**src/rtl/alu_muldiv_if.sv**
```systemverilog
// alu_muldiv_if: request/response handshake bundle for the alu_muldiv
// execute unit.
//   in_*   request channel: valid/ready, op select, operands, pass-through tag
//   out_*  response channel: valid/ready, result, echoed tag
// Modports:
//   master  the issuing side (EX-stage control / testbench)
//   slave   the execute unit
interface alu_muldiv_if #(
  parameter int XLEN  = 32,
  parameter int TAG_W = 5
);
  logic             in_valid;
  logic             in_ready;
  logic [4:0]       in_op;
  logic [XLEN-1:0]  in_a;
  logic [XLEN-1:0]  in_b;
  logic [TAG_W-1:0] in_tag;
  logic             out_valid;
  logic             out_ready;
  logic [XLEN-1:0]  out_result;
  logic [TAG_W-1:0] out_tag;

  modport master (
    output in_valid, in_op, in_a, in_b, in_tag, out_ready,
    input  in_ready, out_valid, out_result, out_tag
  );

  modport slave (
    input  in_valid, in_op, in_a, in_b, in_tag, out_ready,
    output in_ready, out_valid, out_result, out_tag
  );
endinterface

```
**src/rtl/alu_muldiv.sv**
```systemverilog
// alu_muldiv: EX-stage execute unit covering the base integer ALU ops and the
// M-extension (multiply, divide, remainder).
//   clk    clock, rising edge
//   rst    synchronous active-high reset, highest priority
//   flush  abort any in-flight op; nothing is produced for it
//   busy   high whenever the unit is not idle
//   bus    alu_muldiv_if.slave handshake (request in, result out)
// Base ops and divide special cases complete in 1 cycle, the multiply group
// in 2, normal divide/remainder in XLEN+1 via a restoring divider.
module alu_muldiv #(
  parameter int XLEN  = 32,
  parameter int TAG_W = 5
) (
  input  logic        clk,
  input  logic        rst,
  input  logic        flush,
  output logic        busy,
  alu_muldiv_if.slave bus
);
  localparam int SH_W  = $clog2(XLEN);
  localparam int CNT_W = $clog2(XLEN) + 1;

  localparam logic [1:0] S_IDLE = 2'd0;
  localparam logic [1:0] S_MUL  = 2'd1;
  localparam logic [1:0] S_DIV  = 2'd2;
  localparam logic [1:0] S_DONE = 2'd3;

  localparam logic [4:0] OP_ADD    = 5'd0;
  localparam logic [4:0] OP_SUB    = 5'd1;
  localparam logic [4:0] OP_AND    = 5'd2;
  localparam logic [4:0] OP_OR     = 5'd3;
  localparam logic [4:0] OP_XOR    = 5'd4;
  localparam logic [4:0] OP_SLT    = 5'd5;
  localparam logic [4:0] OP_SLTU   = 5'd6;
  localparam logic [4:0] OP_SLL    = 5'd7;
  localparam logic [4:0] OP_SRL    = 5'd8;
  localparam logic [4:0] OP_SRA    = 5'd9;
  localparam logic [4:0] OP_MUL    = 5'd10;
  localparam logic [4:0] OP_MULH   = 5'd11;
  localparam logic [4:0] OP_MULHSU = 5'd12;
  localparam logic [4:0] OP_MULHU  = 5'd13;
  localparam logic [4:0] OP_DIV    = 5'd14;
  localparam logic [4:0] OP_DIVU   = 5'd15;
  localparam logic [4:0] OP_REM    = 5'd16;
  localparam logic [4:0] OP_REMU   = 5'd17;

  localparam logic [XLEN-1:0] MOST_NEG = {1'b1, {(XLEN-1){1'b0}}};

  logic [1:0]        state;
  logic              out_valid_q;
  logic [XLEN-1:0]   out_result_q;
  logic [TAG_W-1:0]  out_tag_q;
  logic [CNT_W-1:0]  cnt;
  logic [2*XLEN-1:0] mul_a, mul_b;
  logic              mul_hi;
  logic [XLEN-1:0]   div_q, div_r, div_d;
  logic              neg_q, neg_r, want_rem;

  // Handshake outputs depend on state only (plus reset gating of in_ready).
  assign bus.in_ready   = (state == S_IDLE) && !rst;
  assign busy           = (state != S_IDLE);
  assign bus.out_valid  = out_valid_q;
  assign bus.out_result = out_result_q;
  assign bus.out_tag    = out_tag_q;

  // ---------------- request decode ----------------
  logic [XLEN-1:0] a, b;
  logic [SH_W-1:0] shamt;
  logic            is_mul, is_div, div_signed, div_rem, b_zero, div_ovf;
  logic            a_neg, b_neg, mul_a_sx, mul_b_sx;
  logic [XLEN-1:0] a_mag, b_mag, base_res, imm_res;

  assign a          = bus.in_a;
  assign b          = bus.in_b;
  assign shamt      = b[SH_W-1:0];
  assign is_mul     = bus.in_op inside {[OP_MUL:OP_MULHU]};
  assign is_div     = bus.in_op inside {[OP_DIV:OP_REMU]};
  assign div_signed = (bus.in_op == OP_DIV) || (bus.in_op == OP_REM);
  assign div_rem    = (bus.in_op == OP_REM) || (bus.in_op == OP_REMU);
  assign b_zero     = (b == '0);
  assign div_ovf    = div_signed && (a == MOST_NEG) && (b == '1);
  assign a_neg      = div_signed && a[XLEN-1];
  assign b_neg      = div_signed && b[XLEN-1];
  assign a_mag      = a_neg ? -a : a;
  assign b_mag      = b_neg ? -b : b;
  // Only MULH treats b as signed; MULH and MULHSU treat a as signed.
  assign mul_a_sx   = ((bus.in_op == OP_MULH) || (bus.in_op == OP_MULHSU)) && a[XLEN-1];
  assign mul_b_sx   = (bus.in_op == OP_MULH) && b[XLEN-1];

  always_comb begin
    base_res = {(XLEN/32){32'hDEADBEEF}};
    case (bus.in_op)
      OP_ADD:  base_res = a + b;
      OP_SUB:  base_res = a - b;
      OP_AND:  base_res = a & b;
      OP_OR:   base_res = a | b;
      OP_XOR:  base_res = a ^ b;
      OP_SLT:  base_res = {{(XLEN-1){1'b0}}, $signed(a) < $signed(b)};
      OP_SLTU: base_res = {{(XLEN-1){1'b0}}, a < b};
      OP_SLL:  base_res = a << shamt;
      OP_SRL:  base_res = a >> shamt;
      OP_SRA:  base_res = XLEN'($signed(a) >>> shamt);
      default: ;
    endcase
  end

  // Single-cycle result: base op, undefined op, or a divide special case.
  always_comb begin
    imm_res = base_res;
    if (is_div) begin
      if (b_zero) imm_res = div_rem ? a : '1;
      else        imm_res = div_rem ? '0 : a;  // signed overflow
    end
  end

  // ---------------- datapath steps ----------------
  // Sign-extending to 2*XLEN makes the truncated unsigned product correct
  // for every signedness combination.
  logic [2*XLEN-1:0] prod;
  assign prod = mul_a * mul_b;

  // One restoring-division step: shift in the next dividend bit, try to
  // subtract the divisor, keep the difference if it did not go negative.
  logic [XLEN:0]   r_sh, r_diff;
  logic [XLEN-1:0] q_nxt, r_nxt, q_fix, r_fix;
  assign r_sh   = {div_r, div_q[XLEN-1]};
  assign r_diff = r_sh - {1'b0, div_d};
  assign q_nxt  = {div_q[XLEN-2:0], ~r_diff[XLEN]};
  assign r_nxt  = r_diff[XLEN] ? r_sh[XLEN-1:0] : r_diff[XLEN-1:0];
  assign q_fix  = neg_q ? -q_nxt : q_nxt;
  assign r_fix  = neg_r ? -r_nxt : r_nxt;

  // ---------------- control ----------------
  // NOTE: every register here uses non-blocking assignment so all of them
  // sample pre-edge values regardless of statement order.
  always_ff @(posedge clk) begin
    if (rst) begin
      state        <= S_IDLE;
      out_valid_q  <= 1'b0;
      out_result_q <= '0;
      out_tag_q    <= '0;
      cnt          <= '0;
      mul_a        <= '0;
      mul_b        <= '0;
      mul_hi       <= 1'b0;
      div_q        <= '0;
      div_r        <= '0;
      div_d        <= '0;
      neg_q        <= 1'b0;
      neg_r        <= 1'b0;
      want_rem     <= 1'b0;
    end else if (flush) begin
      state       <= S_IDLE;
      out_valid_q <= 1'b0;
    end else begin
      case (state)
        S_IDLE: if (bus.in_valid) begin
          out_tag_q <= bus.in_tag;
          if (is_mul) begin
            state  <= S_MUL;
            mul_a  <= {{XLEN{mul_a_sx}}, a};
            mul_b  <= {{XLEN{mul_b_sx}}, b};
            mul_hi <= (bus.in_op != OP_MUL);
          end else if (is_div && !b_zero && !div_ovf) begin
            state    <= S_DIV;
            cnt      <= CNT_W'(XLEN);
            div_q    <= a_mag;
            div_r    <= '0;
            div_d    <= b_mag;
            neg_q    <= a_neg ^ b_neg;
            neg_r    <= a_neg;
            want_rem <= div_rem;
          end else begin
            state        <= S_DONE;
            out_valid_q  <= 1'b1;
            out_result_q <= imm_res;
          end
        end
        S_MUL: begin
          state        <= S_DONE;
          out_valid_q  <= 1'b1;
          out_result_q <= mul_hi ? prod[2*XLEN-1:XLEN] : prod[XLEN-1:0];
        end
        S_DIV: begin
          cnt   <= cnt - 1'b1;
          div_q <= q_nxt;
          div_r <= r_nxt;
          // Last quotient bit: apply the sign fix-up on the way into DONE.
          if (cnt == CNT_W'(1)) begin
            state        <= S_DONE;
            out_valid_q  <= 1'b1;
            out_result_q <= want_rem ? r_fix : q_fix;
          end
        end
        S_DONE: if (bus.out_ready) begin
          state       <= S_IDLE;
          out_valid_q <= 1'b0;
        end
      endcase
    end
  end
endmodule

```
**src/flat_wrapper.sv**
```systemverilog
// flat-port wrapper written by rule: the top's interface ports become plain ports
module alu_muldiv_flat 
#(
  parameter int XLEN  = 32,
  parameter int TAG_W = 5
)
  (clk, rst, flush, busy, bus_in_valid, bus_in_op, bus_in_a, bus_in_b, bus_in_tag, bus_out_ready, bus_in_ready, bus_out_valid, bus_out_result, bus_out_tag);
  alu_muldiv_if #(.XLEN(XLEN), .TAG_W(TAG_W)) bus_i ();
  input  logic clk;
  input  logic rst;
  input  logic flush;
  output logic busy;
  input wire logic [$bits(bus_i.in_valid)-1:0] bus_in_valid;
  input wire logic [$bits(bus_i.in_op)-1:0] bus_in_op;
  input wire logic [$bits(bus_i.in_a)-1:0] bus_in_a;
  input wire logic [$bits(bus_i.in_b)-1:0] bus_in_b;
  input wire logic [$bits(bus_i.in_tag)-1:0] bus_in_tag;
  input wire logic [$bits(bus_i.out_ready)-1:0] bus_out_ready;
  output wire logic [$bits(bus_i.in_ready)-1:0] bus_in_ready;
  output wire logic [$bits(bus_i.out_valid)-1:0] bus_out_valid;
  output wire logic [$bits(bus_i.out_result)-1:0] bus_out_result;
  output wire logic [$bits(bus_i.out_tag)-1:0] bus_out_tag;
  assign bus_i.in_valid = bus_in_valid;
  assign bus_i.in_op = bus_in_op;
  assign bus_i.in_a = bus_in_a;
  assign bus_i.in_b = bus_in_b;
  assign bus_i.in_tag = bus_in_tag;
  assign bus_i.out_ready = bus_out_ready;
  assign bus_in_ready = bus_i.in_ready;
  assign bus_out_valid = bus_i.out_valid;
  assign bus_out_result = bus_i.out_result;
  assign bus_out_tag = bus_i.out_tag;
  alu_muldiv #(.XLEN(XLEN), .TAG_W(TAG_W)) u_core (.clk(clk), .rst(rst), .flush(flush), .busy(busy), .bus(bus_i));
endmodule
```
**config.mk**
```make
export PLATFORM = asap7
export DESIGN_NAME = alu_muldiv_flat
export DESIGN_NICKNAME = d
export VERILOG_FILES = /design/src/rtl/alu_muldiv_if.sv /design/src/rtl/alu_muldiv.sv /design/src/flat_wrapper.sv
export SDC_FILE = /design/constraint.sdc
export NUM_CORES = 2
export LEC_CHECK = 0
export ABC_AREA = 1
export BUFFER_PORTS_ARGS = -buffer_cell BUFx2_ASAP7_75t_R
export CORE_UTILIZATION = 40
export CORNER = WC
export CTS_BUF_LIST = BUFx4_ASAP7_75t_R BUFx8_ASAP7_75t_R
export CTS_CLUSTER_SIZE = 10
export DETAILED_ROUTE_END_ITERATION = 16
export PLACE_DENSITY = 0.62
export SYNTH_ARGS = -nofsm -noshare
export SYNTH_HDL_FRONTEND = slang
export SYNTH_SLANG_ARGS = --single-unit
```
**constraint.sdc**
```tcl
# times in ps, capacitances in fF
create_clock -name clk -period 1960 [get_ports clk]
set_clock_uncertainty 5 [all_clocks]
set_input_delay 98 -clock clk [delete_from_list [all_inputs] [get_ports clk]]
set_output_delay 98 -clock clk [all_outputs]
set_load 1 [all_outputs]
```
; After elaboration in Yosys (flattened, before gate mapping)
; Cells that the tools add are included.
[op_classes]
add_sub_neg = 8
multipliers = 1
n_lt_le_gt_ge = 6
eq_ne = 27
shift = 3
mux = 41
bitwise = 7
n_reduce_logical = 31
[ops]
columns = operator, count
row1 = 32-bit two-way mux, 21
row2 = 32-bit case mux with 10 select lines, 1
row3 = 32-bit negation, 4
row4 = 32-bit case mux with 2 select lines, 2
row5 = 32-bit case mux with 3 select lines, 1
row6 = "32-bit equality test, second input constant", 2
row7 = 32-bit < comparator, 2
row8 = 33-bit by 33-bit multiplier with 64-bit output, 1
row9 = 33-bit by 32-bit subtractor with 33-bit output, 1
row10 = 32-bit adder, 1
row11 = 32-bit bitwise AND, 1
row12 = 32-bit zero test, 1
row13 = 32-bit bitwise OR, 1
row14 = 32-bit by 5-bit << shifter with 32-bit output, 1
row15 = 32-bit by 5-bit >> shifter with 32-bit output, 1
row16 = 32-bit by 5-bit >>> shifter with 32-bit output, 1
row17 = 32-bit subtractor, 1
row18 = 32-bit bitwise XOR, 1
row19 = "5-bit by 4-bit equality test with 1-bit output, second input constant", 5
row20 = "5-bit by 3-bit equality test with 1-bit output, second input constant", 4
row21 = 6-bit two-way mux, 3
row22 = 5-bit AND reduction, 3
row23 = 6-bit case mux with 2 select lines, 1
row24 = 1-bit logical AND, 11
row25 = 29 further kinds, 53
[totals]
regBits = 212
in_bits = 79
out_inout_bits = 40
word_cells = 138

; Logic depth before layout (Yosys ltp)
[depth]
word_depth = 10
depth_mapped = 36
depth_no_buf = 33

; Least setup slack after synthesis
; No wires, ideal clock.
[synth_path]
path_type = reg2reg
start = reg u_core.mul_a[32]
end = reg u_core.out_result_q[28] (netlist: u_core.bus.out_result[28])
setup_time_ps = 30.0
arrival_ps = 1826.3
required_ps = 1925.0
path_slack_ps = 98.7
stages_incl_launch_ff = 32
n_path_buf = 3
synth_period_minus_slack_ps = 1861.3
cell_sequence = DFFHQNx1 BUFx2 BUFx2 BUFx2 NOR2x1 AND2x2 AO21x1 INVx1 FAx1 AND3x1 INVx1 AND2x2 NAND2x1 AND2x2 AO22x1 FAx1 INVx1 FAx1 INVx1 FAx1 INVx1 FAx1 XOR2x2 AND2x2 AND2x2 AND3x1 AOI221x1 OAI21x1 XNOR2x2 OAI21x1 NAND2x1 AOI21x1
[synth_via]
elab_chain_cells = 3
[synth_lines]
columns = item, line_no
row1 = "start, declared", alu_muldiv.sv:54  ; logic [2*XLEN-1:0] mul_a, mul_b;
row2 = "start signal, assigned", alu_muldiv.sv:161  ; mul_a <= {{XLEN{mul_a_sx}}, a};
row3 = 33-bit by 33-bit multiplier with 64-bit output, alu_muldiv.sv:120  ; assign prod = mul_a * mul_b;
row4 = 32-bit two-way mux, alu_muldiv.sv:182  ; out_result_q <= mul_hi ? prod[2*XLEN-1:XLEN] : prod[XLEN-1:0];
row5 = 32-bit case mux with 3 select lines, alu_muldiv.sv:156  ; case (state)
row6 = "end signal, assigned", alu_muldiv.sv:176  ; out_result_q <= imm_res;
row7 = "end signal, assigned", alu_muldiv.sv:182
row8 = "end signal, assigned", alu_muldiv.sv:192  ; out_result_q <= want_rem ? r_fix : q_fix;
row9 = "end, declared", alu_muldiv.sv:51  ; logic [XLEN-1:0] out_result_q;
; Every way passes these cells.
; A chain may end at the register's enable or synchronous reset.

; Final worst setup path
[layout_path]
start = reg u_core.mul_a[32]
end = reg u_core.out_result_q[23] (netlist: u_core.bus.out_result[23])
; Same word-level chain as after synthesis.

==> impl_metrics.py <==
metrics = {
    "detailed_routing": {
        "drc": 0,
        "first_iter_violations": 1455,
        "routedWlPerCell_um": 2.97,
        "drtPass1Iterations": 6,
        "wl_m4_um": 4140,
        "wl_m3_um": 13800,
        "vias_per_cell": 7.71,
        "routed-via-count": 71700,
        "ant_nets": 0,
        "m2_length_um": 8550,
        "wl_um": 27600,
    },
    "pwr": {
        "seqPwrFrac_pct": 15.6,
        "power_frac_comb_pct": 70.6,
        "p_int_w": 0.000376,
        "finalPower_w": 0.000781,
        "ir_drop_mv": 1.59,
        "switching_share_pct": 50.3,
        "powerDensity_mw_per_mm2": 846,
        "switchingPower_w": 0.000393,
        "clock_power_share_pct": 13.8,
        "p_leak_nw": 12000,
    },
    "cts": {
        "cts_tree": "built",
        "clkSlewWorstSetupHoldPaths_ps": 22,
        "postCtsSetupBuffers": 0,
        "ctsHoldBuffers": 0,
        "clk_path_buf_depth": 3,
        "cts_max_level": 2,
        "cts_root_buf": "BUFx8",
        "insertion_delay_ps": 130,
        "cts_buffers": 34,
        "cts_resized": 0,
        "cts.sinks": 212,
    },
    "logic_synthesis": {
        "async_flop_share_pct": 0,
        "avgSynthCellArea_um2": 0.101,
        "synth_top_area_share_pct": 24.2,
        "synth-main-ff-cell": "DFFHQNx1",
        "yosysTopAreaCell": "FAx1",
        "yosysMostFrequentCell": "INVx1",
        "syn_inst": 9032,
        "synth-seq-cells": 212,
        "ys_types": 43,
        "yosysSeqAreaShare_pct": 6.74,
        "synth_area_leaders": "FAx1 (24%), NOR2x1 (14%), INVx1 (11%)",
        "syn_nets": 10200,
        "synth_warnings": 1,
        "synthTopCellsByCount": "INVx1 (2371), NOR2x1 (1472), FAx1 (1085), AO21x1 (741), AND2x2 (541)",
        "synthesis.area_um2": 917,
    },
    "layout": {
        "nNetsFinal": 9997,
        "drive_gt1_share_pct": 20.6,
        "n_antenna_cell": 0,
        "synthToLayoutAreaGrowth_pct": 0.730,
        "final_cells": 9300,
        "final_core_utilization_pct": 40.4,
    },
    "sta": {
        "finalHoldViolations": 0,
        "setup_viol": 0,
        "tns_ps": 0,
        "final_max_slew_viol_count": 0,
        "period_minus_slack_ps": 1775,
        "worst_slew_pin_slew_ps": 276,
        "rsz0062_at_grt": "no",
        "setup_ws_ps": 185,
        "relSlewSlack_pct": 13.7,
        "period_share_pct": 90.6,
        "max_freq_ghz": 0.563,
    },
    "global_route": {
        "grt_first_pass_wirelength_um": 40400,
        "grt_overflow": 0,
        "grt_use_total_pct": 13.2,
        "grt_max_degree": 72,
        "grt_pass1_vias": 66900,
    },
    "die": {
        "dieArea_mm2": 0.00249,
        "die_h_um": 49.9,
        "row_count": 177,
        "start_util_pct": 40.1,
        "die_x_um": 49.9,
        "io_pins": 119,
        "core_area_mm2": 0.00229,
    },
    "worst_setup_path": {
        "cp_top_family": "adder cells",
        "cpPeakStageDelay_ps": 133,
        "critPathMaxFanout": 18,
        "crit_type": "register to register",
        "worstPathArrival_ps": 1868,
        "cp_slowest_cell": "FAx1",
        "worst-path-buf-inv": 8,
        "startpoint_type": "register",
        "rr_startpoint": "u_core.mul_a[32]$_SDFFE_PP0P_",
        "critical_path.startpoint": "u_core.mul_a[32]$_SDFFE_PP0P_",
        "cp_data_required_time_ps": 2053,
        "worstSetupEndpointType": "register",
        "crit_top_cell": "FAx1",
    },
    "placement": {
        "portBuffers": 118,
        "pre_cts_slack_ps": 206,
        "place_hpwl_um": 22800,
        "placedCellCount": 9240,
        "place_congestion": 0.677,
    },
    "outcome": {
        "status": "finished, final reports clean",
    },
    "min_path": {
        "worstHoldStart": "bus_in_b[30]",
        "hold_path.class": "primary input to register",
    },
    "job": {
        "max-cap-violations": 0,
    },
}
[metrics by stage]
stage	area, um2	hold slack, ps
after floorplan	917	77.3
after global placement	915	81.7
after detailed placement	915	82.9
after CTS	923	13.0
after global routing	923	9.19
final	923	22.2
[registers in the layout (all words and copies together) (netlist names)]
name,cells
u_core.state,2
u_core.mul_a,33
u_core.div_d,32
u_core.mul_hi,1
u_core.bus.out_result,32
u_core.div_r,32
u_core.div_q,32
u_core.want_rem,1
u_core.bus.out_tag,5
u_core.cnt,6
u_core.bus.out_valid,1
u_core.neg_r,1
u_core.mul_b,33
u_core.neg_q,1
[routing by layer]
metal / global-route usage (%) / up-vias / share of wire [%]
M7: 0.226 / - / 0.20
M6: 0.0640 / 14 / 0.090
M5: 3.20 / 26 / 4.0
M4: 4.53 / 645 / 15
M3: 27.7 / 5678 / 50
M2: 28.7 / 41200 / 31
M1: - / 24100 / -
[power groups by stage]
stage	Combinational [W]	Sequential, W	Clock, W
final	0.000552	0.000122	0.000108
after global routing	0.000573	0.000123	0.000112
after CTS	0.000547	0.000122	0.000108
after detailed placement	0.000546	0.000125	0
after global placement	0.000542	0.000125	0
after floorplan	0.000480	0.000120	0
[kinds of logic after synthesis]
group                      Yosys count  synth area share (%)
AOI/OAI and AO/OA                 1717                  19.4
xor gates and xnor gates           453                  7.93
adders and majority gates         1113                  24.6
buffers and inverters             2865                  15.3
DFF                                212                  6.74
and+or+nand+nor                   2672                  26.1
[path summary, 6_finish.rpt]
check | to | slack, ps | cells after the start
min reg2reg | u_core.div_d[16]$_SDFFE_PP0P_ | 83 | 1
max | u_core.bus.out_result[23]$_SDFFE_PP0P_ | 185 | 29
max reg2reg | u_core.bus.out_result[23]$_SDFFE_PP0P_ | 185 | 29
min | u_core.mul_b[30]$_SDFFE_PP0P_ | 22 | 2
[area by class of cell]
class | count | area [um2]
clock inverter | 13 | 1.20
timing repair buffer | 252 | 19.9
fill | 11800 | 1360
sequential | 212 | 62.8
tap | 443 | 12.9
inverter | 2378 | 104
clock buffer | 47 | 7.57
multi-input combinational | 5955 | 715
[cells in the final DEF (no fill, tap or decap), drive strengths merged, types with 7 or more instances in the layout]
cell type and count:
OA22 7, AO32 48, OA211 46, AND2 541, OAI22 19, OR3 87
AOI21 278, NAND2 348, XOR2 371, OAI21 168, AND3 132, OR4 16
XNOR2 82, NAND3 21, AO22 25, OR2 13, AOI221 12, NOR2 1475
AO21 741, DFFHQN 212, INV 2390, BUF 299, AND4 17, MAJ 28
NOR3 11, AO221 39, AND5 7, AOI22 12, OA21 318, FA 1085
[worst register-to-register path: cells and delay by family (launching register included)]
| family | cells | stage delay [ps] |
|---|---|---|
| AO/OA/AOI/OAI | 4 | 106 |
| AND/OR/NAND/NOR | 7 | 255 |
| adder cells (fa/ha/maj) | 8 | 765 |
| buffers and inverters | 8 | 345 |
| flip-flops | 1 | 131 |
| XOR/XNOR | 2 | 141 |
Note: power is estimated with default switching activity, not from simulation.
